Note: the PDK is modified. The flow below ran on ASAP7 with modified .lib files, in which the cells' delays, pin capacitances and power were randomly rescaled. The results are therefore not those of the original ASAP7. The other PDK files (.lef, .gds, wire RC) are unchanged.

[src/rtl/act_buffer_nn.sv]
// Ping-pong activation buffer feeding mac_0 a_in_0 of the 2x2 MAC array.
// Optional build macro: ACT_BUF_ZERO_PAD_EN (a_in_0 forced to 0 when rd_en=0).
module act_buffer_nn #(
    parameter int N  = 4,
    parameter int DW = 8
) (
    input  logic          clk,
    input  logic          rst,
    input  logic          wr_en,
    input  logic [DW-1:0] wr_data,
    output logic          wr_ready,
    output logic          ctrl_start,
    input  logic          ctrl_busy,
    input  logic          rd_en,
    output logic [DW-1:0] a_in_0,
    output logic [1:0]    bank_full,
    output logic          underrun
);

    localparam int IW = (N > 1) ? $clog2(N) : 1;
    localparam logic [IW-1:0] LAST = IW'(N - 1);

    typedef enum logic [1:0] {
        IDLE,
        ARM,
        STREAM,
        DRAIN
    } state_t;

    state_t        state_q, state_d;
    logic [DW-1:0] mem_q [2][N];
    logic          wb_q, wb_d;
    logic          rb_q, rb_d;
    logic [IW-1:0] wi_q, wi_d;
    logic [IW-1:0] ri_q, ri_d;
    logic [1:0]    full_q, full_d;
    logic          start_q, start_d;
    logic          underrun_q, underrun_d;

    logic          wr_acc, wr_last;
    logic          rd_ok, rd_last;
    logic [DW-1:0] rd_data;

    assign wr_acc  = wr_en && !full_q[wb_q];
    assign wr_last = wr_acc && (wi_q == LAST);
    assign rd_ok   = rd_en && ((state_q == ARM) || (state_q == STREAM));
    assign rd_last = rd_ok && (ri_q == LAST);

    always_comb begin
        state_d    = state_q;
        start_d    = 1'b0;
        wb_d       = wb_q ^ wr_last;
        rb_d       = rb_q ^ rd_last;
        wi_d       = wi_q;
        ri_d       = ri_q;
        full_d     = full_q;
        underrun_d = underrun_q;

        if (wr_acc) begin
            wi_d = wr_last ? '0 : wi_q + 1'b1;
        end
        if (rd_ok) begin
            ri_d = rd_last ? '0 : ri_q + 1'b1;
        end
        // Write and read always target different banks, so both may update.
        if (wr_last) begin
            full_d[wb_q] = 1'b1;
        end
        if (rd_last) begin
            full_d[rb_q] = 1'b0;
        end

        unique case (state_q)
            IDLE: begin
                if (full_q[rb_q] && !ctrl_busy) begin
                    start_d = 1'b1;
                    state_d = ARM;
                end
            end
            ARM: begin
                if (rd_last) begin
                    state_d = DRAIN;
                end else if (ctrl_busy) begin
                    state_d = STREAM;
                end
            end
            STREAM: begin
                if (rd_last) begin
                    state_d = DRAIN;
                end
            end
            DRAIN: begin
                if (!ctrl_busy) begin
                    state_d = IDLE;
                end
            end
            default: state_d = IDLE;
        endcase

        if (rd_en && ((state_q == IDLE) || (state_q == DRAIN))) begin
            underrun_d = 1'b1;
        end
    end

    always_ff @(posedge clk or posedge rst) begin
        if (rst) begin
            state_q    <= IDLE;
            wb_q       <= 1'b0;
            rb_q       <= 1'b0;
            wi_q       <= '0;
            ri_q       <= '0;
            full_q     <= 2'b00;
            start_q    <= 1'b0;
            underrun_q <= 1'b0;
        end else begin
            state_q    <= state_d;
            wb_q       <= wb_d;
            rb_q       <= rb_d;
            wi_q       <= wi_d;
            ri_q       <= ri_d;
            full_q     <= full_d;
            start_q    <= start_d;
            underrun_q <= underrun_d;
        end
    end

    always_ff @(posedge clk or posedge rst) begin
        if (rst) begin
            for (int b = 0; b < 2; b++) begin
                for (int i = 0; i < N; i++) begin
                    mem_q[b][i] <= '0;
                end
            end
        end else if (wr_acc) begin
            mem_q[wb_q][wi_q] <= wr_data;
        end
    end

    assign rd_data = mem_q[rb_q][ri_q];

`ifdef ACT_BUF_ZERO_PAD_EN
    assign a_in_0 = rd_en ? rd_data : '0;
`else
    assign a_in_0 = rd_data;
`endif

    assign wr_ready   = !full_q[wb_q];
    assign ctrl_start = start_q;
    assign bank_full  = full_q;
    assign underrun   = underrun_q;

endmodule

[config.mk]
export PLATFORM = asap7
export DESIGN_NAME = act_buffer_nn
export DESIGN_NICKNAME = d
export VERILOG_FILES = /design/src/rtl/act_buffer_nn.sv
export SDC_FILE = /design/constraint.sdc
export NUM_CORES = 1
export LEC_CHECK = 0
export BUFFER_PORTS_ARGS = -buffer_cell BUFx3_ASAP7_75t_R
export CORE_ASPECT_RATIO = 1.4
export CORE_MARGIN = 1
export CORE_UTILIZATION = 65
export CORNER = WC
export DETAILED_ROUTE_END_ITERATION = 10
export PLACE_DENSITY = 0.86
export RECOVER_POWER = 50
export SYNTH_ARGS = -nofsm -noshare
export SYNTH_HDL_FRONTEND = slang
export SYNTH_SLANG_ARGS = --single-unit
export WC_NLDM_LIB_FILES = /design/modified/asap7sc7p5t_AO_RVT_SS_nldm_211120.lib /design/modified/asap7sc7p5t_INVBUF_RVT_SS_nldm_220122.lib /design/modified/asap7sc7p5t_OA_RVT_SS_nldm_211120.lib /design/modified/asap7sc7p5t_SIMPLE_RVT_SS_nldm_211120.lib /design/modified/asap7sc7p5t_SEQ_RVT_SS_nldm_220123.lib
[constraint.sdc]
# times in ps, capacitances in fF
create_clock -name clk -period 720 [get_ports clk]
set_input_delay 36 -clock clk [delete_from_list [all_inputs] [get_ports clk]]
set_output_delay 36 -clock clk [all_outputs]
set_load 5 [all_outputs]
[asap7_excerpts/config.mk]
# Excerpt of asap7/config.mk
# A value set with ?= is a default, which the design's own settings replace.
export DONT_USE_CELLS          = *x1p*_ASAP7* *xp*_ASAP7*
export DONT_USE_CELLS          += SDF* ICG*
export MIN_ROUTING_LAYER       ?= M2
export MIN_CLK_ROUTING_LAYER   ?= M4
export MAX_ROUTING_LAYER       ?= M7
[asap7_excerpts/tech.lef]
# Excerpt of asap7/lef/asap7_tech_1x_201209.lef
LAYER M1
  TYPE ROUTING ;
  DIRECTION VERTICAL ;
  PITCH 0.036 ;
  WIDTH 0.018 ;
END M1
LAYER M2
  TYPE ROUTING ;
  DIRECTION HORIZONTAL ;
  WIDTH 0.018 ;
  PITCH 0.045 0.036 ;
END M2
LAYER M3
  TYPE ROUTING ;
  DIRECTION VERTICAL ;
  PITCH 0.036 ;
  WIDTH 0.018 ;
END M3
LAYER M4
  TYPE ROUTING ;
  DIRECTION HORIZONTAL ;
  PITCH 0.048 ;
  WIDTH 0.024 ;
END M4
LAYER M5
  TYPE ROUTING ;
  DIRECTION VERTICAL ;
  PITCH 0.048 ;
  WIDTH 0.024 ;
END M5
LAYER M6
  TYPE ROUTING ;
  DIRECTION HORIZONTAL ;
  PITCH 0.064 ;
  WIDTH 0.032 ;
END M6
LAYER M7
  TYPE ROUTING ;
  DIRECTION VERTICAL ;
  PITCH 0.064 ;
  WIDTH 0.032 ;
  TYPE ROUTING ;
  DIRECTION VERTICAL ;
END M7
# Excerpt of asap7/lef/asap7sc7p5t_28_R_1x_220121a.lef
SITE asap7sc7p5t
  CLASS CORE ;
  SIZE 0.054 BY 0.270 ;
END asap7sc7p5t
[asap7_excerpts/setRC.tcl]
# Excerpt of asap7/setRC.tcl
# kohm/um and fF/um, for estimates until the routed wires are extracted.
set_layer_rc -layer M2 -resistance 4.62311E-02 -capacitance 1.84542E-01
set_layer_rc -layer M3 -resistance 3.63251E-02 -capacitance 1.53955E-01
set_layer_rc -layer M4 -resistance 2.03083E-02 -capacitance 1.89434E-01
set_layer_rc -layer M5 -resistance 1.93005E-02 -capacitance 1.71593E-01
set_layer_rc -layer M6 -resistance 1.18619E-02 -capacitance 1.76146E-01
set_layer_rc -layer M7 -resistance 1.25311E-02 -capacitance 1.47030E-01
set_wire_rc -signal -resistance 3.23151E-02 -capacitance 1.73323E-01
set_wire_rc -clock -resistance 5.13971E-02 -capacitance 1.44549E-01
[asap7_excerpts/modified/cells.lib]
/* modified .lib (not the original values) */
/* An excerpt, not the whole library; the values are the modified ones that the flow read. It holds,
   for a selection of cell families, the type with the most instances after synthesis. It also
   covers part of the worst setup path after layout. Some of that path's arcs have their delay
   table, with only the index points near the path's slews and loads. Where several tables fit an
   arc's edges, the slowest sets its delay; tables that set no delay on this path are left out.
   Further tables are examples, with their first few index points only. All files have the units and
   conditions of the first. Other cells, attributes and tables are omitted. */
/* /design/modified/asap7sc7p5t_AO_RVT_SS_nldm_211120.lib (modified) */
library (asap7sc7p5t_AO_RVT_SS_nldm_211120) {
  delay_model : table_lookup;
  capacitive_load_unit (1,ff);
  leakage_power_unit : "1pW";
  time_unit : "1ps";
  voltage_unit : "1V";
  nom_voltage : 0.63;
  lu_table_template (delay_template_7x7_x1) {
    variable_1 : input_net_transition;
    variable_2 : total_output_net_capacitance;
  }
  cell (AO21x1_ASAP7_75t_R) {
    area : 0.08748;
    leakage_power () {
      value : 989.253;
    }
    pin (Y) {
      direction : output;
      function : "(A1 * A2) + (B)";
      max_capacitance : 46.08;
      timing () {
        related_pin : "A1";
        timing_sense : positive_unate;
        timing_type : combinational;
        cell_rise (delay_template_7x7_x1) {
          index_1 ("5, 10");
          index_2 ("0.72, 1.44, 2.88");
          values ( \
            "13.2464, 16.0652, 21.2584", \
            "13.9243, 16.7447, 21.9372" \
          );
        }
      }
    }
    pin (A1) {
      direction : input;
      capacitance : 0.540231;
      rise_capacitance : 0.540231;
      fall_capacitance : 0.532413;
    }
    pin (A2) {
      direction : input;
      capacitance : 0.554665;
      rise_capacitance : 0.554415;
      fall_capacitance : 0.554665;
    }
    pin (B) {
      direction : input;
      capacitance : 0.555598;
      rise_capacitance : 0.551608;
      fall_capacitance : 0.555598;
    }
  }
}
/* /design/modified/asap7sc7p5t_INVBUF_RVT_SS_nldm_220122.lib (modified) */
library (asap7sc7p5t_INVBUF_RVT_SS_nldm_211120) {
  lu_table_template (delay_template_7x7_x1) {
    variable_1 : input_net_transition;
    variable_2 : total_output_net_capacitance;
  }
  cell (BUFx2_ASAP7_75t_R) {
    area : 0.0729;
    leakage_power () {
      value : 1584.16;
    }
    pin (Y) {
      direction : output;
      function : "A";
      max_capacitance : 92.16;
    }
    pin (A) {
      direction : input;
      capacitance : 0.521695;
      rise_capacitance : 0.521695;
      fall_capacitance : 0.521566;
    }
  }
  cell (BUFx3_ASAP7_75t_R) {
    area : 0.08748;
    pin (Y) {
      direction : output;
      function : "A";
      max_capacitance : 92.16;
      timing () {
        related_pin : "A";
        timing_sense : positive_unate;
        timing_type : combinational;
        cell_rise (delay_template_7x7_x1) {
          index_1 ("160, 320");
          index_2 ("11.52, 23.04, 46.08");
          values ( \
            "60.015, 78.4333, 114.791", \
            "74.4973, 92.7102, 129.176" \
          );
        }
      }
    }
    pin (A) {
      direction : input;
      capacitance : 0.605338;
      rise_capacitance : 0.605286;
      fall_capacitance : 0.605338;
    }
  }
  cell (INVx1_ASAP7_75t_R) {
    area : 0.04374;
    leakage_power () {
      value : 346.507;
    }
    pin (Y) {
      direction : output;
      function : "!A";
      max_capacitance : 46.08;
      timing () {
        related_pin : "A";
        timing_sense : negative_unate;
        timing_type : combinational;
        cell_rise (delay_template_7x7_x1) {
          index_1 ("5, 10");
          index_2 ("0.72, 1.44, 2.88");
          values ( \
            "5.46482, 8.04282, 13.1333", \
            "6.43803, 9.03381, 14.1301" \
          );
        }
      }
    }
    pin (A) {
      direction : input;
      capacitance : 0.665581;
      rise_capacitance : 0.665581;
      fall_capacitance : 0.664829;
    }
  }
}
/* /design/modified/asap7sc7p5t_OA_RVT_SS_nldm_211120.lib (modified) */
library (asap7sc7p5t_OA_RVT_SS_nldm_211120) {
  lu_table_template (delay_template_7x7_x1) {
    variable_1 : input_net_transition;
    variable_2 : total_output_net_capacitance;
  }
  power_lut_template (power_template_7x7_x1) {
    variable_1 : input_transition_time;
    variable_2 : total_output_net_capacitance;
  }
  cell (OA211x2_ASAP7_75t_R) {
    area : 0.11664;
    pin (Y) {
      direction : output;
      function : "(A1 * B * C) + (A2 * B * C)";
      max_capacitance : 92.16;
      timing () {
        related_pin : "B";
        timing_sense : positive_unate;
        timing_type : combinational;
        when : "(A1 * A2 * C)";
        cell_fall (delay_template_7x7_x1) {
          index_1 ("10, 20, 40");
          index_2 ("1.44, 2.88");
          values ( \
            "41.3204, 46.0516", \
            "43.7543, 48.4836", \
            "49.0929, 53.8189" \
          );
        }
      }
    }
    pin (A1) {
      direction : input;
      capacitance : 0.520396;
      rise_capacitance : 0.517562;
      fall_capacitance : 0.520396;
    }
    pin (A2) {
      direction : input;
      capacitance : 0.553613;
      rise_capacitance : 0.553613;
      fall_capacitance : 0.553096;
    }
    pin (B) {
      direction : input;
      capacitance : 0.419683;
      rise_capacitance : 0.419683;
      fall_capacitance : 0.413925;
    }
    pin (C) {
      direction : input;
      capacitance : 0.431429;
      rise_capacitance : 0.431429;
      fall_capacitance : 0.423509;
    }
  }
  cell (OA21x2_ASAP7_75t_R) {
    area : 0.10206;
    leakage_power () {
      value : 1322.71;
    }
    pin (Y) {
      direction : output;
      function : "(A1 * B) + (A2 * B)";
      max_capacitance : 92.16;
      internal_power () {
        related_pin : "B";
        when : "(!A1 * A2)";
        rise_power (power_template_7x7_x1) {
          index_1 ("5, 10, 20");
          index_2 ("1.44, 2.88");
          values ( \
            "0.163808, 0.171004", \
            "0.161516, 0.168459", \
            "0.157645, 0.163932" \
          );
        }
      }
    }
    pin (A1) {
      direction : input;
      capacitance : 0.589956;
      rise_capacitance : 0.584581;
      fall_capacitance : 0.589956;
    }
    pin (A2) {
      direction : input;
      capacitance : 0.624363;
      rise_capacitance : 0.624363;
      fall_capacitance : 0.623467;
    }
    pin (B) {
      direction : input;
      capacitance : 0.611349;
      rise_capacitance : 0.611349;
      fall_capacitance : 0.604379;
    }
  }
}
/* /design/modified/asap7sc7p5t_SIMPLE_RVT_SS_nldm_211120.lib (modified) */
library (asap7sc7p5t_SIMPLE_RVT_SS_nldm_211120) {
  lu_table_template (delay_template_7x7_x1) {
    variable_1 : input_net_transition;
    variable_2 : total_output_net_capacitance;
  }
  power_lut_template (power_template_7x7_x1) {
    variable_1 : input_transition_time;
    variable_2 : total_output_net_capacitance;
  }
  cell (AND2x2_ASAP7_75t_R) {
    area : 0.08748;
    leakage_power () {
      value : 2010.03;
    }
    pin (Y) {
      direction : output;
      function : "(A * B)";
      max_capacitance : 92.16;
      timing () {
        related_pin : "A";
        timing_sense : positive_unate;
        timing_type : combinational;
        cell_rise (delay_template_7x7_x1) {
          index_1 ("5, 10, 20");
          index_2 ("1.44, 2.88");
          values ( \
            "16.4323, 19.7272", \
            "17.2604, 20.5536", \
            "18.7816, 22.0646" \
          );
        }
      }
    }
    pin (A) {
      direction : input;
      capacitance : 0.519095;
      rise_capacitance : 0.519095;
      fall_capacitance : 0.507099;
    }
    pin (B) {
      direction : input;
      capacitance : 0.56885;
      rise_capacitance : 0.56827;
      fall_capacitance : 0.56885;
    }
  }
  cell (NAND2x1_ASAP7_75t_R) {
    area : 0.08748;
    leakage_power () {
      value : 479.353;
    }
    pin (Y) {
      direction : output;
      function : "(!A) + (!B)";
      max_capacitance : 46.08;
      timing () {
        related_pin : "B";
        timing_sense : negative_unate;
        timing_type : combinational;
        cell_fall (delay_template_7x7_x1) {
          index_1 ("80, 160, 320");
          index_2 ("0.72, 1.44");
          values ( \
            "17.3694, 22.6911", \
            "21.8471, 29.2845", \
            "26.6805, 36.8201" \
          );
        }
      }
      internal_power () {
        related_pin : "B";
        rise_power (power_template_7x7_x1) {
          index_1 ("5, 10");
          index_2 ("0.72, 1.44");
          values ( \
            "0.207478, 0.213967", \
            "0.198957, 0.207082" \
          );
        }
      }
    }
    pin (A) {
      direction : input;
      capacitance : 1.02664;
      rise_capacitance : 1.02664;
      fall_capacitance : 0.990586;
    }
    pin (B) {
      direction : input;
      capacitance : 1.02613;
      rise_capacitance : 1.02603;
      fall_capacitance : 1.02613;
    }
  }
  cell (NOR2x1_ASAP7_75t_R) {
    area : 0.08748;
    leakage_power () {
      value : 906.195;
    }
    pin (Y) {
      direction : output;
      function : "(!A * !B)";
      max_capacitance : 46.08;
      timing () {
        related_pin : "A";
        timing_sense : negative_unate;
        timing_type : combinational;
        cell_rise (delay_template_7x7_x1) {
          index_1 ("5, 10");
          index_2 ("0.72, 1.44, 2.88");
          values ( \
            "10.598, 14.132, 21.1231", \
            "11.8384, 15.3987, 22.4184" \
          );
        }
      }
    }
    pin (A) {
      direction : input;
      capacitance : 0.940205;
      rise_capacitance : 0.913092;
      fall_capacitance : 0.940205;
    }
    pin (B) {
      direction : input;
      capacitance : 0.955654;
      rise_capacitance : 0.955654;
      fall_capacitance : 0.953931;
    }
  }
  cell (OR2x2_ASAP7_75t_R) {
    area : 0.08748;
    leakage_power () {
      value : 1387.4;
    }
    pin (Y) {
      direction : output;
      function : "(A) + (B)";
      max_capacitance : 92.16;
    }
    pin (A) {
      direction : input;
      capacitance : 0.657517;
      rise_capacitance : 0.645854;
      fall_capacitance : 0.657517;
    }
    pin (B) {
      direction : input;
      capacitance : 0.676681;
      rise_capacitance : 0.676681;
      fall_capacitance : 0.675283;
    }
  }
  cell (OR3x1_ASAP7_75t_R) {
    area : 0.08748;
    pin (Y) {
      direction : output;
      function : "(A) + (B) + (C)";
      max_capacitance : 46.08;
      timing () {
        related_pin : "C";
        timing_sense : positive_unate;
        timing_type : combinational;
        cell_fall (delay_template_7x7_x1) {
          index_1 ("10, 20, 40");
          index_2 ("0.72, 1.44");
          values ( \
            "31.8839, 35.8651", \
            "33.3287, 37.3038", \
            "35.9723, 39.9426" \
          );
        }
      }
    }
    pin (A) {
      direction : input;
      capacitance : 0.763359;
      rise_capacitance : 0.763359;
      fall_capacitance : 0.76233;
    }
    pin (B) {
      direction : input;
      capacitance : 0.710155;
      rise_capacitance : 0.70099;
      fall_capacitance : 0.710155;
    }
    pin (C) {
      direction : input;
      capacitance : 0.710879;
      rise_capacitance : 0.698461;
      fall_capacitance : 0.710879;
    }
  }
  cell (TIEHIx1_ASAP7_75t_R) {
    area : 0.04374;
    leakage_power () {
      value : 0.959242;
    }
    pin (H) {
      direction : output;
      function : "1";
    }
  }
  cell (XNOR2x2_ASAP7_75t_R) {
    area : 0.16038;
    leakage_power () {
      value : 1541.58;
    }
    pin (Y) {
      direction : output;
      function : "(A * B) + (!A * !B)";
      max_capacitance : 92.16;
      timing () {
        related_pin : "A";
        timing_sense : positive_unate;
        timing_type : combinational;
        when : "B";
        cell_rise (delay_template_7x7_x1) {
          index_1 ("5, 10");
          index_2 ("1.44, 2.88");
          values ( \
            "20.6246, 24.4308", \
            "21.4805, 25.2881" \
          );
        }
      }
    }
    pin (A) {
      direction : input;
      capacitance : 1.3172;
      rise_capacitance : 1.31601;
      fall_capacitance : 1.3172;
    }
    pin (B) {
      direction : input;
      capacitance : 1.25383;
      rise_capacitance : 1.25383;
      fall_capacitance : 1.12953;
    }
  }
}
/* /design/modified/asap7sc7p5t_SEQ_RVT_SS_nldm_220123.lib (modified) */
library (asap7sc7p5t_SEQ_RVT_SS_nldm_220123) {
  lu_table_template (delay_template_7x7) {
    variable_1 : input_net_transition;
    variable_2 : total_output_net_capacitance;
  }
  power_lut_template (passive_power_template_7x1) {
    variable_1 : input_transition_time;
  }
  cell (DFFASRHQNx1_ASAP7_75t_R) {
    area : 0.37908;
    leakage_power () {
      value : 3684.04;
    }
    pin (QN) {
      direction : output;
      function : "IQN";
      max_capacitance : 46.08;
      timing () {
        related_pin : "CLK";
        timing_sense : non_unate;
        timing_type : rising_edge;
        cell_rise (delay_template_7x7) {
          index_1 ("20, 40");
          index_2 ("11.52, 23.04, 46.08");
          values ( \
            "111.323, 161.813, 262.354", \
            "116.076, 166.624, 266.863" \
          );
        }
      }
    }
    pin (CLK) {
      direction : input;
      capacitance : 0.516439;
      rise_capacitance : 0.516439;
      fall_capacitance : 0.515741;
      internal_power () {
        when : "(!D * !RESETN * !SETN * !QN)";
        rise_power (passive_power_template_7x1) {
          index_1 ("5, 10");
          values ( \
            "0.23774, 0.23598" \
          );
        }
      }
    }
    pin (D) {
      direction : input;
      capacitance : 0.628095;
      rise_capacitance : 0.628095;
      fall_capacitance : 0.620815;
    }
    pin (RESETN) {
      direction : input;
      capacitance : 0.83779;
      rise_capacitance : 0.83779;
      fall_capacitance : 0.834269;
    }
    pin (SETN) {
      direction : input;
      capacitance : 1.22143;
      rise_capacitance : 1.22143;
      fall_capacitance : 1.22082;
    }
    ff (IQN,IQNN) {
      clear : "!SETN";
      clocked_on : "CLK";
      next_state : "!D";
      preset : "!RESETN";
    }
  }
}
The following results are with the modified .lib, not the original.
# The excerpt's cells in the synthesized netlist

Instances and area:

| library cell     | count | total area (µm²) |
|---|---|---|
| NAND2x1          | 85    | 7.436 |
| DFFASRHQNx1      | 76    | 28.810 |
| OA21x2           | 70    | 7.144 |
| INVx1            | 36    | 1.575 |
| OA211x2          | 23    | 2.683 |
| BUFx2            | 18    | 1.312 |
| AO21x1           | 9     | 0.787 |
| BUFx3            | 9     | 0.787 |
| OR2x2            | 9     | 0.787 |
| OR3x1            | 9     | 0.787 |
| XNOR2x2          | 5     | 0.802 |
| AND2x2           | 4     | 0.350 |
| NOR2x1           | 3     | 0.262 |
| TIEHIx1          | 1     | 0.044 |
| other types (14) | 46    | 5.861 |
| total            | 403   | 59.428 |

# Slew, load and delay along the final worst setup path

Loads are pin plus wire capacitance. Wire resistance can move a delay away from a plain table lookup.

Path type: register to output
Clock arrival at the launching flip-flop: 67.5 ps

Arcs:

| library cell | pins      | transitions  | wire delay to the input (ps) | slew at the input (ps) | load (fF) | cell delay (ps) |
|---|---|---|---|---|---|---|
| DFFASRHQNx1  | CLK to QN | rise to rise | 0.0                          | 29.1                   | 17.67     | 139.0 |
| BUFx3        | A to Y    | rise to rise | 1.7                          | 188.9                  | 34.99     | 97.0 |
| NAND2x1      | B to Y    | rise to fall | 5.1                          | 137.3                  | 0.77      | 21.0 |
| OA211x2      | B to Y    | fall to fall | 0.1                          | 26.8                   | 0.90      | 43.8 |
| OR3x1        | C to Y    | fall to fall | 0.1                          | 18.6                   | 0.69      | 32.9 |
| OA21x2       | B to Y    | fall to fall | 0.1                          | 13.7                   | 1.09      | 20.4 |
| BUFx3        | A to Y    | fall to fall | 0.2                          | 13.7                   | 5.20      | 26.2 |

Arrival: 455.6 ps
Required time: 684.0 ps
Slack: 228.4 ps

The following results are with the modified .lib, not the original.
==> impl_metrics.env <==
export IMPL_r2r_setup_slack_ps=379
export IMPL_drive_above_1_share_pct=34.55
export IMPL_yosysSeqAreaShare_pct=48.48
export IMPL_crit_required_ps=684
export IMPL_synth_area_per_cell_um2=0.1475
export IMPL_holdCritStartpoint="ctrl_busy"
export IMPL_holdPathStages=4
export IMPL_nets=503
export IMPL_cts_setup_buffers=0
export IMPL_overflow=0
export IMPL_layout_cells_non_filler=577
export IMPL_fillers=447
export IMPL_max_clock_path_buffers=2
export IMPL_grt_pass1_wl_um=1757
export IMPL_slew_headroom_pct=-17.37
export IMPL_hold_path_end="ctrl_start"
export IMPL_whs_ps=7.754
export IMPL_maxSlewViolCount=45
export IMPL_skew_ps=4.717
export IMPL_drc=0
export IMPL_crit_arrival_ps=456
export IMPL_max_cap_violations=0
export IMPL_htreeDepth=3
export IMPL_final_min_clock_period_ps=491.6
export IMPL_worstReg2RegStart="rb_q"
export IMPL_fmax_ghz=2.034
export IMPL_clkSlewWorstSetupHoldPaths_ps=29
export IMPL_wl_m3_um=582
export IMPL_numCtsBuffers=9
export IMPL_hold_buffers=6
export IMPL_wl_per_cell_um=1.901
export IMPL_path_max_fanout=39
export IMPL_die_w_um=10.08
export IMPL_viasPerCell=6.763
export IMPL_worst_hold_path_type="input port to flip-flop"
export IMPL_dp_cells=550
export IMPL_outcome="complete, but fails checks"
export IMPL_dieArea_um2=134.2
export IMPL_coreArea_um2=89.07
export IMPL_rows=41
export IMPL_failed_checks="max-slew violations"
export IMPL_report_final_hold_viol_count=0
export IMPL_end_kind="output port"
export IMPL_post_route_period_util_pct=68.28
export IMPL_yosysWarnings=1
export IMPL_gp_congestion=0.5429
export IMPL_n_antenna_cell=0
export IMPL_wirelength_m2_um=367
export IMPL_cts_sinks=76
export IMPL_power_density_nw_per_um2=9777
export IMPL_layout_commonest_cell="NAND2x1"
export IMPL_final_cell_mix="86 x NAND2x1, 76 x DFFASRHQNx1, 76 x TIEHIx1"
export IMPL_yosysTopAreaCell="DFFASRHQNx1"
export IMPL_die_h_um=13.31
export IMPL_rsz0062_at_grt="false"
export IMPL_dpl_hpwl_um=773.9
export IMPL_p_leak_nw=411.4
export IMPL_startpoint="rb_q"
export IMPL_start_util_pct=66.72
export IMPL_rr_worst_depth=5
export IMPL_dr_first_iter_drc_count=105
export IMPL_synthTopCellsByArea="DFFASRHQNx1 48%, NAND2x1 13%, OA21x2 12%, OA211x2 4.5%, INVx1 2.6%"
export IMPL_insertion_delay_ps=68
export IMPL_crit_type="flip-flop to output port"
export IMPL_drt_first_pass_iters=3
export IMPL_final_setup_tns_ps=0
export IMPL_wl_um=1097
export IMPL_rr_endpoint="state_q[0]"
export IMPL_crit_path_start_kind="flip-flop"
export IMPL_synth_seq_cells=76
export IMPL_area_growth_pct=11.80
export IMPL_wl_m4_um=122
export IMPL_vias=3902
export IMPL_grt_pass1_vias=3511
export IMPL_synth_cell_types=28
export IMPL_cts_tree="built"
export IMPL_syn_area_um2=59.43
export IMPL_grt_total_usage_pct=10.34
export IMPL_setup_violations=0
export IMPL_worst_slew_pin_slew_ps=375.6
export IMPL_synth_top_area_share_pct=48.48
export IMPL_port_buffers=25
export IMPL_grt_start_max_net_pins=45
export IMPL_vdd_drop_max_mv=3.342
export IMPL_syn_inst=403
export IMPL_cts_resized=0
export IMPL_ios=26
export IMPL_clockRootBuffer="BUFx4"
export IMPL_ant_nets=0
## synthesized netlist by cell type (all sizes together)
| library cell | number |
|---|---|
| AND4 | 2 |
| DFFASRHQN | 76 |
| XOR2 | 2 |
| BUF | 37 |
| INV | 37 |
| AND3 | 3 |
| AND2 | 4 |
| OAI21 | 10 |
| AOI22 | 2 |
| OA21 | 70 |
| XNOR2 | 5 |
| AO221 | 3 |
| NAND2 | 88 |
| OR3 | 9 |
| OA211 | 23 |
| OR2 | 9 |
| OR5 | 1 |
| OR4 | 5 |
| TIEHI | 1 |
| AOI21 | 4 |
| AO21 | 9 |
| NOR2 | 3 |
## worst max-delay path by stage
stage,cells after the start,end,slack (ps)
floorplan,5,a_in_0[2],444
global placement,6,a_in_0[3],316
detailed placement,6,a_in_0[3],307
CTS,6,a_in_0[3],231
global route,6,a_in_0[3],216
finish,6,a_in_0[3],228
## worst max-delay path: stages (launching register included)
cell	delay [ps]
DFFASRHQNx1	139
BUFx3	97
NAND2x1	21
OA211x2	44
OR3x1	33
OA21x2	20
BUFx3	26
## metrics by stage
stage,util (%),total power (W),worst slack (ps),cell area (um^2)
after floorplan,-,0.0005268,444.1,62.71
after global placement,71.62,0.0005576,316.2,63.79
after detailed placement,71.62,0.0005628,307.5,63.79
after CTS,74.32,0.0006499,231.5,66.19
after global routing,74.59,0.0006667,215.7,66.44
final,74.59,0.0006496,228.4,66.44
## cell families after synthesis
kind of cell / count (synthesis) / synth area share [%]
simple gates: 124 / 18.79
compound gates: 121 / 21.84
flops: 76 / 48.48
buf+inv: 74 / 8.930
xor+xnor: 7 / 1.889
other cells: 1 / 0.07360
## registers in the layout, summed over array words and instances, names as in the netlist
register / cells
wi_q: 2
rb_q: 1
bank_full: 2
ctrl_start: 1
mem_q: 64
wb_q: 1
ri_q: 2
underrun: 1
state_q: 2
## metal layers
| layer | global-route usage [%] | part of all wire, % |
|---|---|---|
| M2 | 23.16 | 33 |
| M7 | 0 | 0 |
| M4 | 2.556 | 11 |
| M5 | 3.137 | 2.3 |
| M6 | 0 | 0 |
| M3 | 21.84 | 53 |
## power by group
| group | internal (W) | total, W | leakage, nW | switching, W |
|---|---|---|---|---|
| logic | 0.000185 | 0.000320 | 191 | 0.000134 |
| registers | 0.000188 | 0.000242 | 191 | 0.0000544 |
| clock network | 0.0000503 | 0.0000876 | 29.0 | 0.0000373 |
## area by class of cell
class	count	area, um^2	share of cell area [%]
Inverter	37	1.633	2.458
Multi-Input combinational cell	252	25.21	37.94
Timing Repair Buffer	38	3.106	4.674
Clock buffer	14	1.852	2.787
Clock inverter	2	0.1166	0.1756
Sequential cell	76	28.81	43.36
Tap cell	82	2.391	3.599
Tie cell	76	3.324	5.003
Power figures use the tool's default switching activity.
